File: src/rtl/pipe_ctrl_pkg.sv
// pipe_ctrl_pkg: shared FSM states and constants for the pipeline stall/flush controller.
package pipe_ctrl_pkg;
    typedef enum logic [1:0] {RUN, MEM_WAIT, MEM_ERR} state_t;
    localparam logic [4:0] REG_ZERO = 5'd0;
    localparam int DEF_MEM_TIMEOUT = 15;
endpackage

File: src/rtl/pipe_hazard_detect.sv
// pipe_hazard_detect: combinational load-use comparator between the load in EX and the sources in ID.
module pipe_hazard_detect
    import pipe_ctrl_pkg::*;
(
    input  logic [4:0] i_id_rs,
    input  logic [4:0] i_id_rt,
    input  logic       i_ex_load,
    input  logic       i_ex_reg_write,
    input  logic [4:0] i_ex_wb_addr,
    output logic       o_load_use
);
    assign o_load_use = i_ex_load & i_ex_reg_write & (i_ex_wb_addr != REG_ZERO) &
                        ((i_ex_wb_addr == i_id_rs) | (i_ex_wb_addr == i_id_rt));
endmodule

File: src/rtl/pipe_hazard_ctrl.sv
// pipe_hazard_ctrl: stall/flush controller for load-use, taken branches and multi-cycle data memory.
// Define PIPE_HAZARD_CTRL_PERF_EN to add the StallCount/FlushCount performance counters.
module pipe_hazard_ctrl
    import pipe_ctrl_pkg::*;
#(
    parameter int MEM_TIMEOUT = DEF_MEM_TIMEOUT,
    parameter int CNT_W       = 32
) (
    input  logic             CLOCK,
    input  logic             RESET,
    input  logic [4:0]       ID_Rs,
    input  logic [4:0]       ID_Rt,
    input  logic             EX_Mem2RegSEL,
    input  logic             EX_RegWriteEN,
    input  logic [4:0]       EX_WriteBackRegAddr,
    input  logic             MEM_Branch,
    input  logic             MEM_ZeroFlag,
    input  logic             MEM_MemAccess,
    input  logic             DMEM_Ready,
    output logic             DMEM_Req,
    output logic             PC_WriteEN,
    output logic             IF_ID_WriteEN,
    output logic             ID_EX_WriteEN,
    output logic             EX_MEM_WriteEN,
    output logic             MEM_WB_WriteEN,
    output logic             IF_ID_Flush,
    output logic             ID_EX_Flush,
    output logic             EX_MEM_Flush,
    output logic             PC_BranchSEL,
    output logic             Bus_Error
`ifdef PIPE_HAZARD_CTRL_PERF_EN
    ,
    output logic [CNT_W-1:0] StallCount,
    output logic [CNT_W-1:0] FlushCount
`endif
);
    localparam logic [7:0] LP_TIMEOUT = 8'(MEM_TIMEOUT);

    state_t     r_state, w_next;
    logic [7:0] r_wait_cnt, w_wait_next, w_cnt_inc;
    logic       w_load_use, w_taken, w_hold;

    pipe_hazard_detect u_detect (
        .i_id_rs        (ID_Rs),
        .i_id_rt        (ID_Rt),
        .i_ex_load      (EX_Mem2RegSEL),
        .i_ex_reg_write (EX_RegWriteEN),
        .i_ex_wb_addr   (EX_WriteBackRegAddr),
        .o_load_use     (w_load_use)
    );

    assign w_taken   = MEM_Branch & MEM_ZeroFlag;
    assign w_cnt_inc = (r_wait_cnt == 8'hFF) ? r_wait_cnt : r_wait_cnt + 8'd1;
    // Freeze the whole pipeline while memory is busy or after a bus error
    assign w_hold    = (r_state == MEM_ERR) | (~DMEM_Ready & ((r_state == MEM_WAIT) | MEM_MemAccess));

    always_comb begin
        w_next      = r_state;
        w_wait_next = r_wait_cnt;
        unique case (r_state)
            RUN: begin
                w_next      = (MEM_MemAccess & ~DMEM_Ready) ? MEM_WAIT : RUN;
                w_wait_next = (MEM_MemAccess & ~DMEM_Ready) ? 8'd1 : r_wait_cnt;
            end
            MEM_WAIT: begin
                w_next      = DMEM_Ready ? RUN : (w_cnt_inc >= LP_TIMEOUT) ? MEM_ERR : MEM_WAIT;
                w_wait_next = DMEM_Ready ? 8'd0 : w_cnt_inc;
            end
            MEM_ERR: w_next = MEM_ERR;
            default: w_next = RUN;
        endcase
        DMEM_Req       = (r_state == MEM_WAIT) | ((r_state == RUN) & MEM_MemAccess);
        PC_WriteEN     = ~w_hold & ~(w_load_use & ~w_taken);
        IF_ID_WriteEN  = ~w_hold & ~(w_load_use & ~w_taken);
        ID_EX_WriteEN  = ~w_hold;
        EX_MEM_WriteEN = ~w_hold;
        MEM_WB_WriteEN = ~w_hold;
        IF_ID_Flush    = ~w_hold & w_taken;
        ID_EX_Flush    = ~w_hold & (w_taken | w_load_use);
        EX_MEM_Flush   = ~w_hold & w_taken;
        PC_BranchSEL   = ~w_hold & w_taken;
        Bus_Error      = (r_state == MEM_ERR);
        if (RESET) begin
            w_next         = RUN;
            w_wait_next    = 8'd0;
            DMEM_Req       = 1'b0;
            PC_WriteEN     = 1'b1;
            IF_ID_WriteEN  = 1'b1;
            ID_EX_WriteEN  = 1'b1;
            EX_MEM_WriteEN = 1'b1;
            MEM_WB_WriteEN = 1'b1;
            IF_ID_Flush    = 1'b1;
            ID_EX_Flush    = 1'b1;
            EX_MEM_Flush   = 1'b1;
            PC_BranchSEL   = 1'b0;
            Bus_Error      = 1'b0;
        end
    end

    always_ff @(posedge CLOCK) begin
        r_state    <= w_next;
        r_wait_cnt <= w_wait_next;
    end

`ifdef PIPE_HAZARD_CTRL_PERF_EN
    always_ff @(posedge CLOCK) begin
        if (RESET) begin
            StallCount <= '0;
            FlushCount <= '0;
        end else begin
            if (!PC_WriteEN) StallCount <= StallCount + 1'b1;
            if (PC_BranchSEL) FlushCount <= FlushCount + 1'b1;
        end
    end
`endif
endmodule

File: config.mk
export PLATFORM = asap7
export DESIGN_NAME = pipe_hazard_ctrl
export DESIGN_NICKNAME = d
export VERILOG_FILES = /design/src/rtl/pipe_ctrl_pkg.sv /design/src/rtl/pipe_hazard_detect.sv /design/src/rtl/pipe_hazard_ctrl.sv
export SDC_FILE = /design/constraint.sdc
export NUM_CORES = 1
export LEC_CHECK = 0
export BUFFER_PORTS_ARGS = -buffer_cell BUFx2_ASAP7_75t_R
export CAP_MARGIN = 20
export CORE_ASPECT_RATIO = 1.25
export CORE_UTILIZATION = 28
export CORNER = BC
export DETAILED_ROUTE_END_ITERATION = 8
export GPL_ROUTABILITY_DRIVEN = 0
export PLACE_DENSITY = 0.5
export SYNTH_ARGS = -nofsm -noshare
export SYNTH_HDL_FRONTEND = slang
export SYNTH_HIERARCHICAL = 1
export SYNTH_MINIMUM_KEEP_SIZE = 0
export SYNTH_SLANG_ARGS = --single-unit
File: constraint.sdc
# times in ps, capacitances in fF
create_clock -name CLOCK -period 450 [get_ports CLOCK]
set_input_delay 67.5 -clock CLOCK [delete_from_list [all_inputs] [get_ports CLOCK]]
set_output_delay 67.5 -clock CLOCK [all_outputs]
set_load 5 [all_outputs]
File: asap7_excerpts/config.mk
# Excerpt of asap7/config.mk
# A value set with ?= is a default, which the design's own settings replace.
export DONT_USE_CELLS          = *x1p*_ASAP7* *xp*_ASAP7*
export DONT_USE_CELLS          += SDF* ICG*
export PLACE_DENSITY ?= 0.60
export MIN_ROUTING_LAYER       ?= M2
export MIN_CLK_ROUTING_LAYER   ?= M4
export MAX_ROUTING_LAYER       ?= M7
File: asap7_excerpts/tech.lef
# Excerpt of asap7/lef/asap7_tech_1x_201209.lef
LAYER M1
  TYPE ROUTING ;
  DIRECTION VERTICAL ;
  PITCH 0.036 ;
  WIDTH 0.018 ;
END M1
LAYER M2
  TYPE ROUTING ;
  DIRECTION HORIZONTAL ;
  WIDTH 0.018 ;
  PITCH 0.045 0.036 ;
END M2
LAYER M3
  TYPE ROUTING ;
  DIRECTION VERTICAL ;
  PITCH 0.036 ;
  WIDTH 0.018 ;
END M3
LAYER M4
  TYPE ROUTING ;
  DIRECTION HORIZONTAL ;
  PITCH 0.048 ;
  WIDTH 0.024 ;
END M4
LAYER M5
  TYPE ROUTING ;
  DIRECTION VERTICAL ;
  PITCH 0.048 ;
  WIDTH 0.024 ;
END M5
LAYER M6
  TYPE ROUTING ;
  DIRECTION HORIZONTAL ;
  PITCH 0.064 ;
  WIDTH 0.032 ;
END M6
LAYER M7
  TYPE ROUTING ;
  DIRECTION VERTICAL ;
  PITCH 0.064 ;
  WIDTH 0.032 ;
  TYPE ROUTING ;
  DIRECTION VERTICAL ;
END M7
# Excerpt of asap7/lef/asap7sc7p5t_28_R_1x_220121a.lef
SITE asap7sc7p5t
  CLASS CORE ;
  SIZE 0.054 BY 0.270 ;
END asap7sc7p5t
File: asap7_excerpts/setRC.tcl
# Excerpt of asap7/setRC.tcl
# Resistance in kohm and capacitance in fF, per um of wire. Final timing uses extracted values instead.
set_layer_rc -layer M2 -resistance 4.62311E-02 -capacitance 1.84542E-01
set_layer_rc -layer M3 -resistance 3.63251E-02 -capacitance 1.53955E-01
set_layer_rc -layer M4 -resistance 2.03083E-02 -capacitance 1.89434E-01
set_layer_rc -layer M5 -resistance 1.93005E-02 -capacitance 1.71593E-01
set_layer_rc -layer M6 -resistance 1.18619E-02 -capacitance 1.76146E-01
set_layer_rc -layer M7 -resistance 1.25311E-02 -capacitance 1.47030E-01
set_wire_rc -signal -resistance 3.23151E-02 -capacitance 1.73323E-01
set_wire_rc -clock -resistance 5.13971E-02 -capacitance 1.44549E-01
File: asap7_excerpts/cells.lib
/* An excerpt, not the whole library; the values are those that the flow read. Cells: for some kinds
   of gate, the type with the most instances after synthesis of run 1. It also covers part of the
   worst setup path after layout of run 1. Some of that path's arcs have their delay table, with
   only the index points near the path's slews and loads. Where several tables fit an arc's edges,
   the slowest sets its delay; tables that set no delay on this path are left out. All files have
   the units and conditions of the first. Everything else is left out. */
/* asap7/lib/NLDM/asap7sc7p5t_AO_RVT_FF_nldm_211120.lib.gz */
library (asap7sc7p5t_AO_RVT_FF_nldm_211120) {
  delay_model : table_lookup;
  capacitive_load_unit (1,ff);
  leakage_power_unit : "1pW";
  time_unit : "1ps";
  voltage_unit : "1V";
  nom_temperature : 0;
  nom_voltage : 0.77;
  operating_conditions (PVT_0P77V_0C) {
    process : 1;
    temperature : 0;
    voltage : 0.77;
  }
  cell (AO21x1_ASAP7_75t_R) {
    area : 0.08748;
    leakage_power () {
      value : 82.0151;
    }
    pin (Y) {
      direction : output;
      function : "(A1 * A2) + (B)";
    }
    pin (A1) {
      direction : input;
      capacitance : 0.620008;
    }
    pin (A2) {
      direction : input;
      capacitance : 0.634173;
    }
    pin (B) {
      direction : input;
      capacitance : 0.634463;
    }
  }
}
/* asap7/lib/NLDM/asap7sc7p5t_INVBUF_RVT_FF_nldm_220122.lib.gz */
library (asap7sc7p5t_INVBUF_RVT_FF_nldm_211120) {
  lu_table_template (delay_template_7x7_x1) {
    variable_1 : input_net_transition;
    variable_2 : total_output_net_capacitance;
  }
  cell (BUFx2_ASAP7_75t_R) {
    area : 0.0729;
    pin (Y) {
      direction : output;
      function : "A";
      timing () {
        related_pin : "A";
        timing_sense : positive_unate;
        timing_type : combinational;
        cell_fall (delay_template_7x7_x1) {
          index_1 ("5, 10");
          index_2 ("2.88, 5.76");
          values ( \
            "15.6055, 19.421", \
            "17.2451, 21.0313" \
          );
        }
      }
    }
    pin (A) {
      direction : input;
      capacitance : 0.577042;
    }
  }
  cell (INVx1_ASAP7_75t_R) {
    area : 0.04374;
    leakage_power () {
      value : 32.6162;
    }
    pin (Y) {
      direction : output;
      function : "!A";
      timing () {
        related_pin : "A";
        timing_sense : negative_unate;
        timing_type : combinational;
        cell_fall (delay_template_7x7_x1) {
          index_1 ("5, 10");
          index_2 ("0.72, 1.44, 2.88");
          values ( \
            "4.69356, 6.37879, 9.72935", \
            "5.91043, 7.93671, 11.3697" \
          );
        }
      }
    }
    pin (A) {
      direction : input;
      capacitance : 0.683716;
    }
  }
}
/* asap7/lib/NLDM/asap7sc7p5t_OA_RVT_FF_nldm_211120.lib.gz */
library (asap7sc7p5t_OA_RVT_FF_nldm_211120) {
  lu_table_template (delay_template_7x7_x1) {
    variable_1 : input_net_transition;
    variable_2 : total_output_net_capacitance;
  }
  cell (OA22x2_ASAP7_75t_R) {
    area : 0.1458;
    pin (Y) {
      direction : output;
      function : "(A1 * B1) + (A1 * B2) + (A2 * B1) + (A2 * B2)";
      timing () {
        related_pin : "B2";
        timing_sense : positive_unate;
        timing_type : combinational;
        when : "(A1 * A2 * !B1)";
        cell_fall (delay_template_7x7_x1) {
          index_1 ("5, 10");
          index_2 ("1.44, 2.88, 5.76");
          values ( \
            "18.8351, 21.3422, 25.4954", \
            "20.2294, 22.743, 26.9007" \
          );
        }
      }
    }
    pin (A1) {
      direction : input;
      capacitance : 0.610814;
    }
    pin (A2) {
      direction : input;
      capacitance : 0.649591;
    }
    pin (B1) {
      direction : input;
      capacitance : 0.563203;
    }
    pin (B2) {
      direction : input;
      capacitance : 0.618206;
    }
  }
}
/* asap7/lib/NLDM/asap7sc7p5t_SIMPLE_RVT_FF_nldm_211120.lib.gz */
library (asap7sc7p5t_SIMPLE_RVT_FF_nldm_250407) {
  lu_table_template (delay_template_7x7) {
    variable_1 : input_net_transition;
    variable_2 : total_output_net_capacitance;
  }
  cell (AND5x1_ASAP7_75t_R) {
    area : 0.11664;
    pin (Y) {
      direction : output;
      function : "(A * B * C * D * E)";
      timing () {
        related_pin : "D";
        timing_sense : positive_unate;
        timing_type : combinational;
        cell_rise (delay_template_7x7) {
          index_1 ("5, 10");
          index_2 ("5.76, 11.52, 23.04");
          values ( \
            "42.9185, 58.836, 89.3039", \
            "43.6827, 59.6158, 90.0994" \
          );
        }
      }
    }
    pin (A) {
      direction : input;
      capacitance : 0.565781;
    }
    pin (B) {
      direction : input;
      capacitance : 0.521039;
    }
    pin (C) {
      direction : input;
      capacitance : 0.519626;
    }
    pin (D) {
      direction : input;
      capacitance : 0.519304;
    }
    pin (E) {
      direction : input;
      capacitance : 0.560405;
    }
  }
  cell (XNOR2x2_ASAP7_75t_R) {
    area : 0.16038;
    pin (Y) {
      direction : output;
      function : "(A * B) + (!A * !B)";
      timing () {
        related_pin : "A";
        timing_sense : non_unate;
        timing_type : combinational;
        cell_rise (delay_template_7x7) {
          index_1 ("10, 20");
          index_2 ("1.44, 2.88");
          values ( \
            "21.8907, 24.1635", \
            "23.9129, 26.1828" \
          );
        }
      }
    }
    pin (A) {
      direction : input;
      capacitance : 1.08224;
    }
    pin (B) {
      direction : input;
      capacitance : 1.01434;
    }
  }
}
/* asap7/lib/NLDM/asap7sc7p5t_SEQ_RVT_FF_nldm_220123.lib */
library (asap7sc7p5t_SEQ_RVT_FF_nldm_220123) {
  cell (DFFHQNx1_ASAP7_75t_R) {
    area : 0.2916;
    leakage_power () {
      value : 150.698;
    }
    pin (QN) {
      direction : output;
      function : "IQN";
    }
    pin (CLK) {
      direction : input;
      capacitance : 0.52201;
    }
    pin (D) {
      direction : input;
      capacitance : 0.62135;
    }
    ff (IQN,IQNN) {
      clocked_on : "CLK";
      next_state : "!D";
    }
  }
}
### Use of the excerpt's cells after synthesis of run 1

Instances and area
* AO21x1: number 11, area of all instances 0.962 µm²
* DFFHQNx1: number 10, area of all instances 2.916 µm²
* INVx1: number 10, area of all instances 0.437 µm²
* BUFx2: number 7, area of all instances 0.510 µm²
* XNOR2x2: number 6, area of all instances 0.962 µm²
* AND5x1: number 3, area of all instances 0.350 µm²
* OA22x2: number 2, area of all instances 0.292 µm²
* types not in the excerpt (24): number 55, area of all instances 6.182 µm²
* total: number 104, area of all instances 12.612 µm²

### Slew, load and delay along the final worst setup path of run 1

Extracted parasitics: loads include the wires, and delays are computed at the effective capacitance, not at the whole load.

* kind: input -> output
* input arrival: 67.5 ps

Arc by arc
* BUFx2: timing arc A to Y, transitions fall to fall, wire delay to the input 0.0 ps, slew at the input 0.1 ps, fanout 3, output load 2.99 fF, arc delay 14.0 ps
* XNOR2x2: timing arc A to Y, transitions fall to rise, wire delay to the input 0.3 ps, slew at the input 11.0 ps, fanout 1, output load 0.67 fF, arc delay 20.9 ps
* AND5x1: timing arc D to Y, transitions rise to rise, wire delay to the input 0.1 ps, slew at the input 6.6 ps, fanout 1, output load 0.77 fF, arc delay 29.4 ps
* OA21x2: timing arc A2 to Y, transitions rise to rise, wire delay to the input 0.1 ps, slew at the input 12.4 ps, fanout 2, output load 1.57 fF, arc delay 17.4 ps
* INVx1: timing arc A to Y, transitions rise to fall, wire delay to the input 0.1 ps, slew at the input 9.1 ps, fanout 1, output load 0.70 fF, arc delay 5.6 ps
* OA22x2: timing arc B2 to Y, transitions fall to fall, wire delay to the input 0.1 ps, slew at the input 6.2 ps, fanout 2, output load 1.26 fF, arc delay 18.8 ps
* BUFx2: timing arc A to Y, transitions fall to fall, wire delay to the input 0.1 ps, slew at the input 8.5 ps, fanout 1, output load 5.25 fF, arc delay 19.6 ps

* arrival time: 194.4 ps
* data required time: 382.5 ps
* setup slack: 188.1 ps

==> run metrics, run 1 <==
register area share after synthesis=0.231; fmax=3.82 GHz; Yosys warning count=33; syn nets=127; WS Path Type=input pin to output port; total global-route track usage=0.0453; fin nets=156; Resize count post-CTS=0; Antenna Cells=0; IO Port Bufs=33; Cell variety after synth=31; total wire length=267 um; CTS tree=built; total CTS buffers=3; hold endpoint=r_wait_cnt[5]$_SDFFE_PP0P_; DRT iter0 DRCs=24; vias in the first global route=1098; total power=89.4 uW; largest net degree at the start of global routing=14; CP startpoint kind=input pin; standard-cell rows=27; Max-slew headroom=0.846; Hold Fails Final Rpt=0; synthesized flop and latch total=10; share of the synthesized area in the top cell type=0.231; ratio of cells with drive above 1 in the final layout=0.462; worst slew pin tran=49.3 ps; P per Cell Area=5520 nW/um^2; critical path arrival=194 ps; Main synth FF type=DFFHQNx1; unrepaired setup endpoints after global routing=no; worst hold start=r_wait_cnt[5]$_SDFFE_PP0P_; R2R depth=4; Antenna Violating Nets Remaining=0; DP Wirelength=226 um; Die ar.=76.0 um^2; Synth Instances=104; Die Ht=9.50 um; drt pass-1 iters=4; grt ovf=0; CORE AREA=43.3 um^2; setup violators final=0; Starting Density=0.291; worst skew pair latency=30 ps; Longest Clk Path Bufs=2; H-tree depth=1; status=completed; Horiz. Die Dim=8.00 um; vias=1019; first-pass GRT wire length=450 um; synthesized area=12.6 um^2; flop-to-flop setup slack=278 ps; Root Driver=BUFx2; synthesis-to-layout area growth=28.3%; Post-synth ARST share=0; Maximum Capacitance Violations=0; fillers=225; fin crit share=0.582; largest area contributor in the netlist=DFFHQNx1; syn avg cell area=0.121 um^2; Commonest cells post-synth=AO21x1, DFFHQNx1, INVx1; clock sink count=10; Post-CTS Hold Buffers=0; Hold Path Depth=1; CP Data Required Time=383 ps; DR DRC count=0; Wirelength per Cell=1.44 um; Final Skew=1.77 ps; top cells by area, synth=DFFHQNx1, AO21x1, XNOR2x2; Post-CTS Setup Bufs=0; Worst-path clk slew=16 ps; post-layout min period=262 ps; worst r2r src=r_wait_cnt[0]$_SDFFE_PP0P_; Max Slew Vio Count=0; setup TNS=0 ps; routed vias/inst=5.48; Critical R2R Capture=r_wait_cnt[2]$_SDFFE_PP0P_; Critical Path End Type=output port; # IOs=34; crit-path max FO=3; Max VDD drop=629 uV; most frequent cell after synthesis=AO21x1; leak pwr=9.38 nW; Hold Path Class=flip-flop to flip-flop
area by class of cell:
cell class	count	area [um^2]	area share
tap	54	1.57	0.0973
multi-input combinational	74	8.46	0.523
sequential	10	2.92	0.180
clock buffer	4	0.335	0.0207
timing repair buffer	33	2.41	0.149
inverter	11	0.496	0.0306
cells in the final DEF (no fill, tap or decap):
master    Yosys  final
AND3x1        4      4
OR5x1         1      1
OR2x2         3      3
OR4x1         1      1
OA211x2       2      2
AOI21x1       2      2
NOR3x1        1      1
NAND2x1       3      3
BUFx4f        0      1
OR3x1         7      7
XNOR2x2       6      6
AND4x1        1      1
AOI22x1       2      2
OR3x2         1      1
INVx1        10     10
AND5x1        3      3
AO21x1       11     11
BUFx2         7     36
XNOR2x1       4      4
AOI221x1      3      3
OA21x2        4      4
AND2x2        4      4
INVx2         1      1
OA22x2        2      2
DFFHQNx1     10     10
OAI22x1       1      1
AO221x1       1      1
AO32x1        2      2
OR4x2         1      1
NOR2x1        4      4
routing by layer:
layer | wire length (um) | vias up | track usage
M5 | 17 | 0 | 0.0213
M7 | 0 | - | 0
M2 | 92 | 513 | 0.0842
M6 | 0 | 0 | 0
M4 | 33 | 16 | 0.0282
M3 | 124 | 67 | 0.0888
M1 | - | 423 | -
worst max-delay path by stage:
stage                                start            end  slack, ps  depth (start not counted)
finish              EX_WriteBackRegAddr[4]  IF_ID_WriteEN        188                          7
detailed placement  EX_WriteBackRegAddr[4]  IF_ID_WriteEN        188                          7
global route        EX_WriteBackRegAddr[4]  IF_ID_WriteEN        185                          7
global placement    EX_WriteBackRegAddr[4]  IF_ID_WriteEN        189                          7
CTS                 EX_WriteBackRegAddr[4]  IF_ID_WriteEN        188                          7
floorplan           EX_WriteBackRegAddr[4]     PC_WriteEN        198                          6
report_power, final:
group	total, mW	internal [mW]	switching [mW]
logic	0.0273	0.0142	0.0130
registers	0.0352	0.0341	0.00114
clock network	0.0269	0.0143	0.0126
total	0.0894	0.0626	0.0268
per-stage QoR:
step,cell area [um^2],util,instances,worst slack [ps],hold WS (ps)
5_1_grt,16.2,0.374,186,185,40.7
6_report,16.2,0.374,186,188,38.9
3_3_place_gp,15.8,0.366,182,189,38.3
2_1_floorplan,12.6,-,104,198,37.0
4_1_cts,16.2,0.374,186,188,39.2
3_5_place_dp,15.8,0.366,182,188,39.0
sequential cells by signal, indices dropped and copies added, names as in the netlist:
register	flops
r_wait_cnt	8
r_state	2
worst max-delay path: stages:
cell and delay [ps]:
BUFx2 14, XNOR2x2 21, AND5x1 29, OA21x2 17, INVx1 6, OA22x2 19
BUFx2 20
kinds of logic after synthesis:
| logic type | after synthesis | synth area share |
|---|---|---|
| compound gates | 30 | 0.282 |
| xor+xnor | 10 | 0.132 |
| simple gates | 34 | 0.257 |
| flops | 10 | 0.231 |
| buf+inv | 20 | 0.0983 |
(Power assumes the default switching activity.)
==> run 2, diff against run 1 <==
ABC_AREA = 1   (was unset)
PLACE_DENSITY = 0.51   (was 0.5)
clock period = 230 ps   (was 450 ps; I/O delays follow)
==> run 2 against run 1 <==
  * Wire length increased by 4.1%
  * Sequential cell count unchanged
  * Total power rose by 88%
  * Cell count rose by 11%
  * Die area grew 6.2%
  * Critical path depth grew 1
  * Sequential share of layout area decreased by 1.9 points
  * Clock skew decreased by 0.53 ps
==> run metrics, run 2 <==
status=completed (unchanged); P per Cell Area=9310 nW/um^2 (was 5520 nW/um^2); drt pass-1 iters=2 (was 4); # IOs=34 (unchanged); Max VDD drop=1550 uV (was 629 uV); fin nets=176 (was 156); total global-route track usage=0.0457 (was 0.0453); Final Skew=1.24 ps (was 1.77 ps); Starting Density=0.290 (was 0.291); synthesized area=13.6 um^2 (was 12.6 um^2); hold endpoint=r_wait_cnt[0]$_SDFFE_PP0P_ (was r_wait_cnt[5]$_SDFFE_PP0P_); Hold Path Depth=2 (was 1); Longest Clk Path Bufs=2 (unchanged); critical path arrival=186 ps (was 194 ps); adder-cell share of the synthesized area=0 (unchanged); Antenna Cells=0 (unchanged); Critical Path End Type=output port (unchanged); post-route insts no fill=207 (was 186); Root Driver=BUFx2 (unchanged); Wirelength per Cell=1.34 um (was 1.44 um); Max Slew Vio Count=0 (unchanged); Cell variety after synth=22 (was 31); register area share after synthesis=0.214 (was 0.231); most frequent cell after synthesis=INVx1 (was AO21x1); Die Ht=9.80 um (was 9.50 um); total power=168 uW (was 89.4 uW); grt ovf=0 (unchanged); syn avg cell area=0.117 um^2 (was 0.121 um^2); Antenna Violating Nets Remaining=0 (unchanged); setup TNS=0 ps (unchanged); DRT iter0 DRCs=13 (was 24); CP startpoint kind=flip-flop (was input pin); largest family of logic cells by synthesized area=simple AND/OR/NAND/NOR gates (was compound AO/OA/AOI/OAI gates); largest net degree at the start of global routing=11 (was 14); DR DRC count=0 (unchanged); share of the synthesized area in the top cell type=0.214 (was 0.231); Yosys warning count=33 (unchanged); syn nets=140 (was 127); Commonest cells post-synth=INVx1, NOR2x1, DFFHQNx1, NAND2x1 (was AO21x1, DFFHQNx1, INVx1); WS Path Type=flip-flop to output port (was input pin to output port); CTS tree=built (unchanged); IO Port Bufs=33 (unchanged); Max-slew headroom=0.826 (was 0.846); total wire length=278 um (was 267 um); ratio of cells with drive above 1 in the final layout=0.391 (was 0.462); Fin Hold WS=22.2 ps (was 38.9 ps); standard-cell rows=28 (was 27); dpl cells=202 (was 182); CORE AREA=46.9 um^2 (was 43.3 um^2); Worst-path clk slew=13 ps (was 16 ps); Largest Register=r_wait_cnt (unchanged); setup violators final=0 (unchanged); worst r2r src=r_wait_cnt[0]$_SDFFE_PP0P_ (unchanged); xor/xnor share of the synthesized area=0.126 (was 0.132); CP Data Required Time=196 ps (was 383 ps); max reg flops=8 (unchanged); Maximum Capacitance Violations=0 (unchanged); Critical R2R Capture=r_state[1]$_SDFF_PP0_ (was r_wait_cnt[2]$_SDFFE_PP0P_); Main synth FF type=DFFHQNx1 (unchanged); Compound-Gate Fraction of Synth Area=0.219 (was 0.282); commonest non-fill, non-tap cell in the layout=BUFx2 (unchanged); worst hold start=RESET (was r_wait_cnt[5]$_SDFFE_PP0P_); crit-path max FO=4 (was 3); DP Wirelength=238 um (was 226 um); fin crit share=0.959; R2R depth=7 (was 4); top cells by area, synth=DFFHQNx1, XOR2x1, NAND3x1 (was DFFHQNx1, AO21x1, XNOR2x2); leak pwr=11.3 nW (was 9.38 nW); H-tree depth=1 (unchanged); vias in the first global route=1147 (was 1098); vias=1082 (was 1019); flop-to-flop setup slack=53 ps (was 278 ps); simple-gate portion of the synthesized area=0.359 (was 0.257); worst slew pin tran=55.6 ps (was 49.3 ps); Post-synth ARST share=0 (unchanged); Die ar.=80.8 um^2 (was 76.0 um^2); unrepaired setup endpoints after global routing=no (unchanged); first-pass GRT wire length=482 um (was 450 um); post-layout min period=221 ps; largest area contributor in the netlist=DFFHQNx1 (unchanged); worst skew pair latency=29 ps (was 30 ps); fmax=4.53 GHz; Hold Path Class=input pin to flip-flop (was flip-flop to flip-flop); Hold Fails Final Rpt=0 (unchanged); biggest regs=r_wait_cnt: 8 flops, r_state: 2 flops (unchanged); Horiz. Die Dim=8.24 um (was 8.00 um); Synth Instances=117 (was 104); total CTS buffers=3 (unchanged); synthesis-to-layout area growth=32.5% (was 28.3%); routed vias/inst=5.23 (was 5.48); synthesized flop and latch total=10 (unchanged); most frequent cells in the layout=BUFx2, INVx1, NOR2x1, NAND2x1, DFFHQNx1 (was BUFx2, AO21x1, INVx1, DFFHQNx1, OR3x1); clock sink count=10 (unchanged)
## run 2: cell count changes after synthesis, moves of 6 or more
cell | previous run | this run
NAND3x1 | 0 | 6
NAND2x1 | 3 | 10
NOR2x1 | 4 | 11
OR3x1 | 7 | 1
OAI21x1 | 0 | 7
INVx1 | 10 | 17
XOR2x1 | 0 | 8
## run 2: critical path: stages (launching register included)
cell and delay [ps]:
DFFHQNx1 42, INVx2 11, AND3x4 23, INVx2 6, AND3x1 21, NAND2x1 10
AND2x4 17, INVx1 9, BUFx3 17
## run 2: per-stage QoR
stage                     utilization  instance area, um^2  setup slack (ps)
final                           0.385                 18.1              9.42
after global routing            0.385                 18.1              2.01
after CTS                       0.376                 17.6            -0.923
after detailed placement        0.370                 17.4              17.6
after global placement          0.370                 17.4              20.6
after floorplan                     -                 13.6              10.6
## run 2: final cells by class
| type | instances | area, um^2 |
|---|---|---|
| fill | 252 | 28.9 |
| multi-input combinational | 85 | 9.78 |
| sequential | 10 | 2.92 |
| timing repair buffer | 36 | 2.73 |
| tap | 56 | 1.63 |
| inverter | 17 | 0.787 |
| clock buffer | 3 | 0.219 |
## run 2: logic make-up (layout without fill, tap and decap cells)
family                 count (synthesis)  in the layout
flip-flops                            10             10
AO/OA/AOI/OAI                         27             27
AND/OR/NAND/NOR                       48             48
buffers and inverters                 22             56
XOR/XNOR                              10             10
## run 2: worst max-delay path by stage
stage                                from       endpoint
global route        r_state[0]$_SDFF_PP0_    IF_ID_Flush
global placement               DMEM_Ready  IF_ID_WriteEN
CTS                 r_state[0]$_SDFF_PP0_  IF_ID_WriteEN
detailed placement             DMEM_Ready  IF_ID_WriteEN
floorplan           r_state[0]$_SDFF_PP0_     PC_WriteEN
finish              r_state[0]$_SDFF_PP0_    IF_ID_Flush
## run 2: report_power, final
group          switching, mW  internal [mW]  leakage (nW)  total, mW
sequential           0.00172         0.0670          1.64     0.0688
clock                 0.0217         0.0176         0.130     0.0392
combinational         0.0323         0.0278          9.56     0.0601
## run 2: routing by layer
| layer | routed length [um] | part of all wire | track usage | vias up |
|---|---|---|---|---|
| M4 | 21 | 0.076 | 0.0119 | 24 |
| M1 | - | - | - | 436 |
| M3 | 134 | 0.48 | 0.0887 | 57 |
| M5 | 26 | 0.094 | 0.0304 | 0 |
| M6 | 0 | 0 | 0 | 0 |
| M7 | 0 | 0 | 0 | - |
| M2 | 95 | 0.34 | 0.0928 | 565 |
## run 2: timing repair
| action | 4_1_cts | 5_1_grt |
|---|---|---|
| endpoints found under the setup margin | 5 | 5 |
| gates cloned | 0 | 0 |
| setup buffers | 0 | 2 |
| resized for setup | 2 | 8 |
| pin swaps | 0 | 2 |
| hold buffers | 0 | 0 |
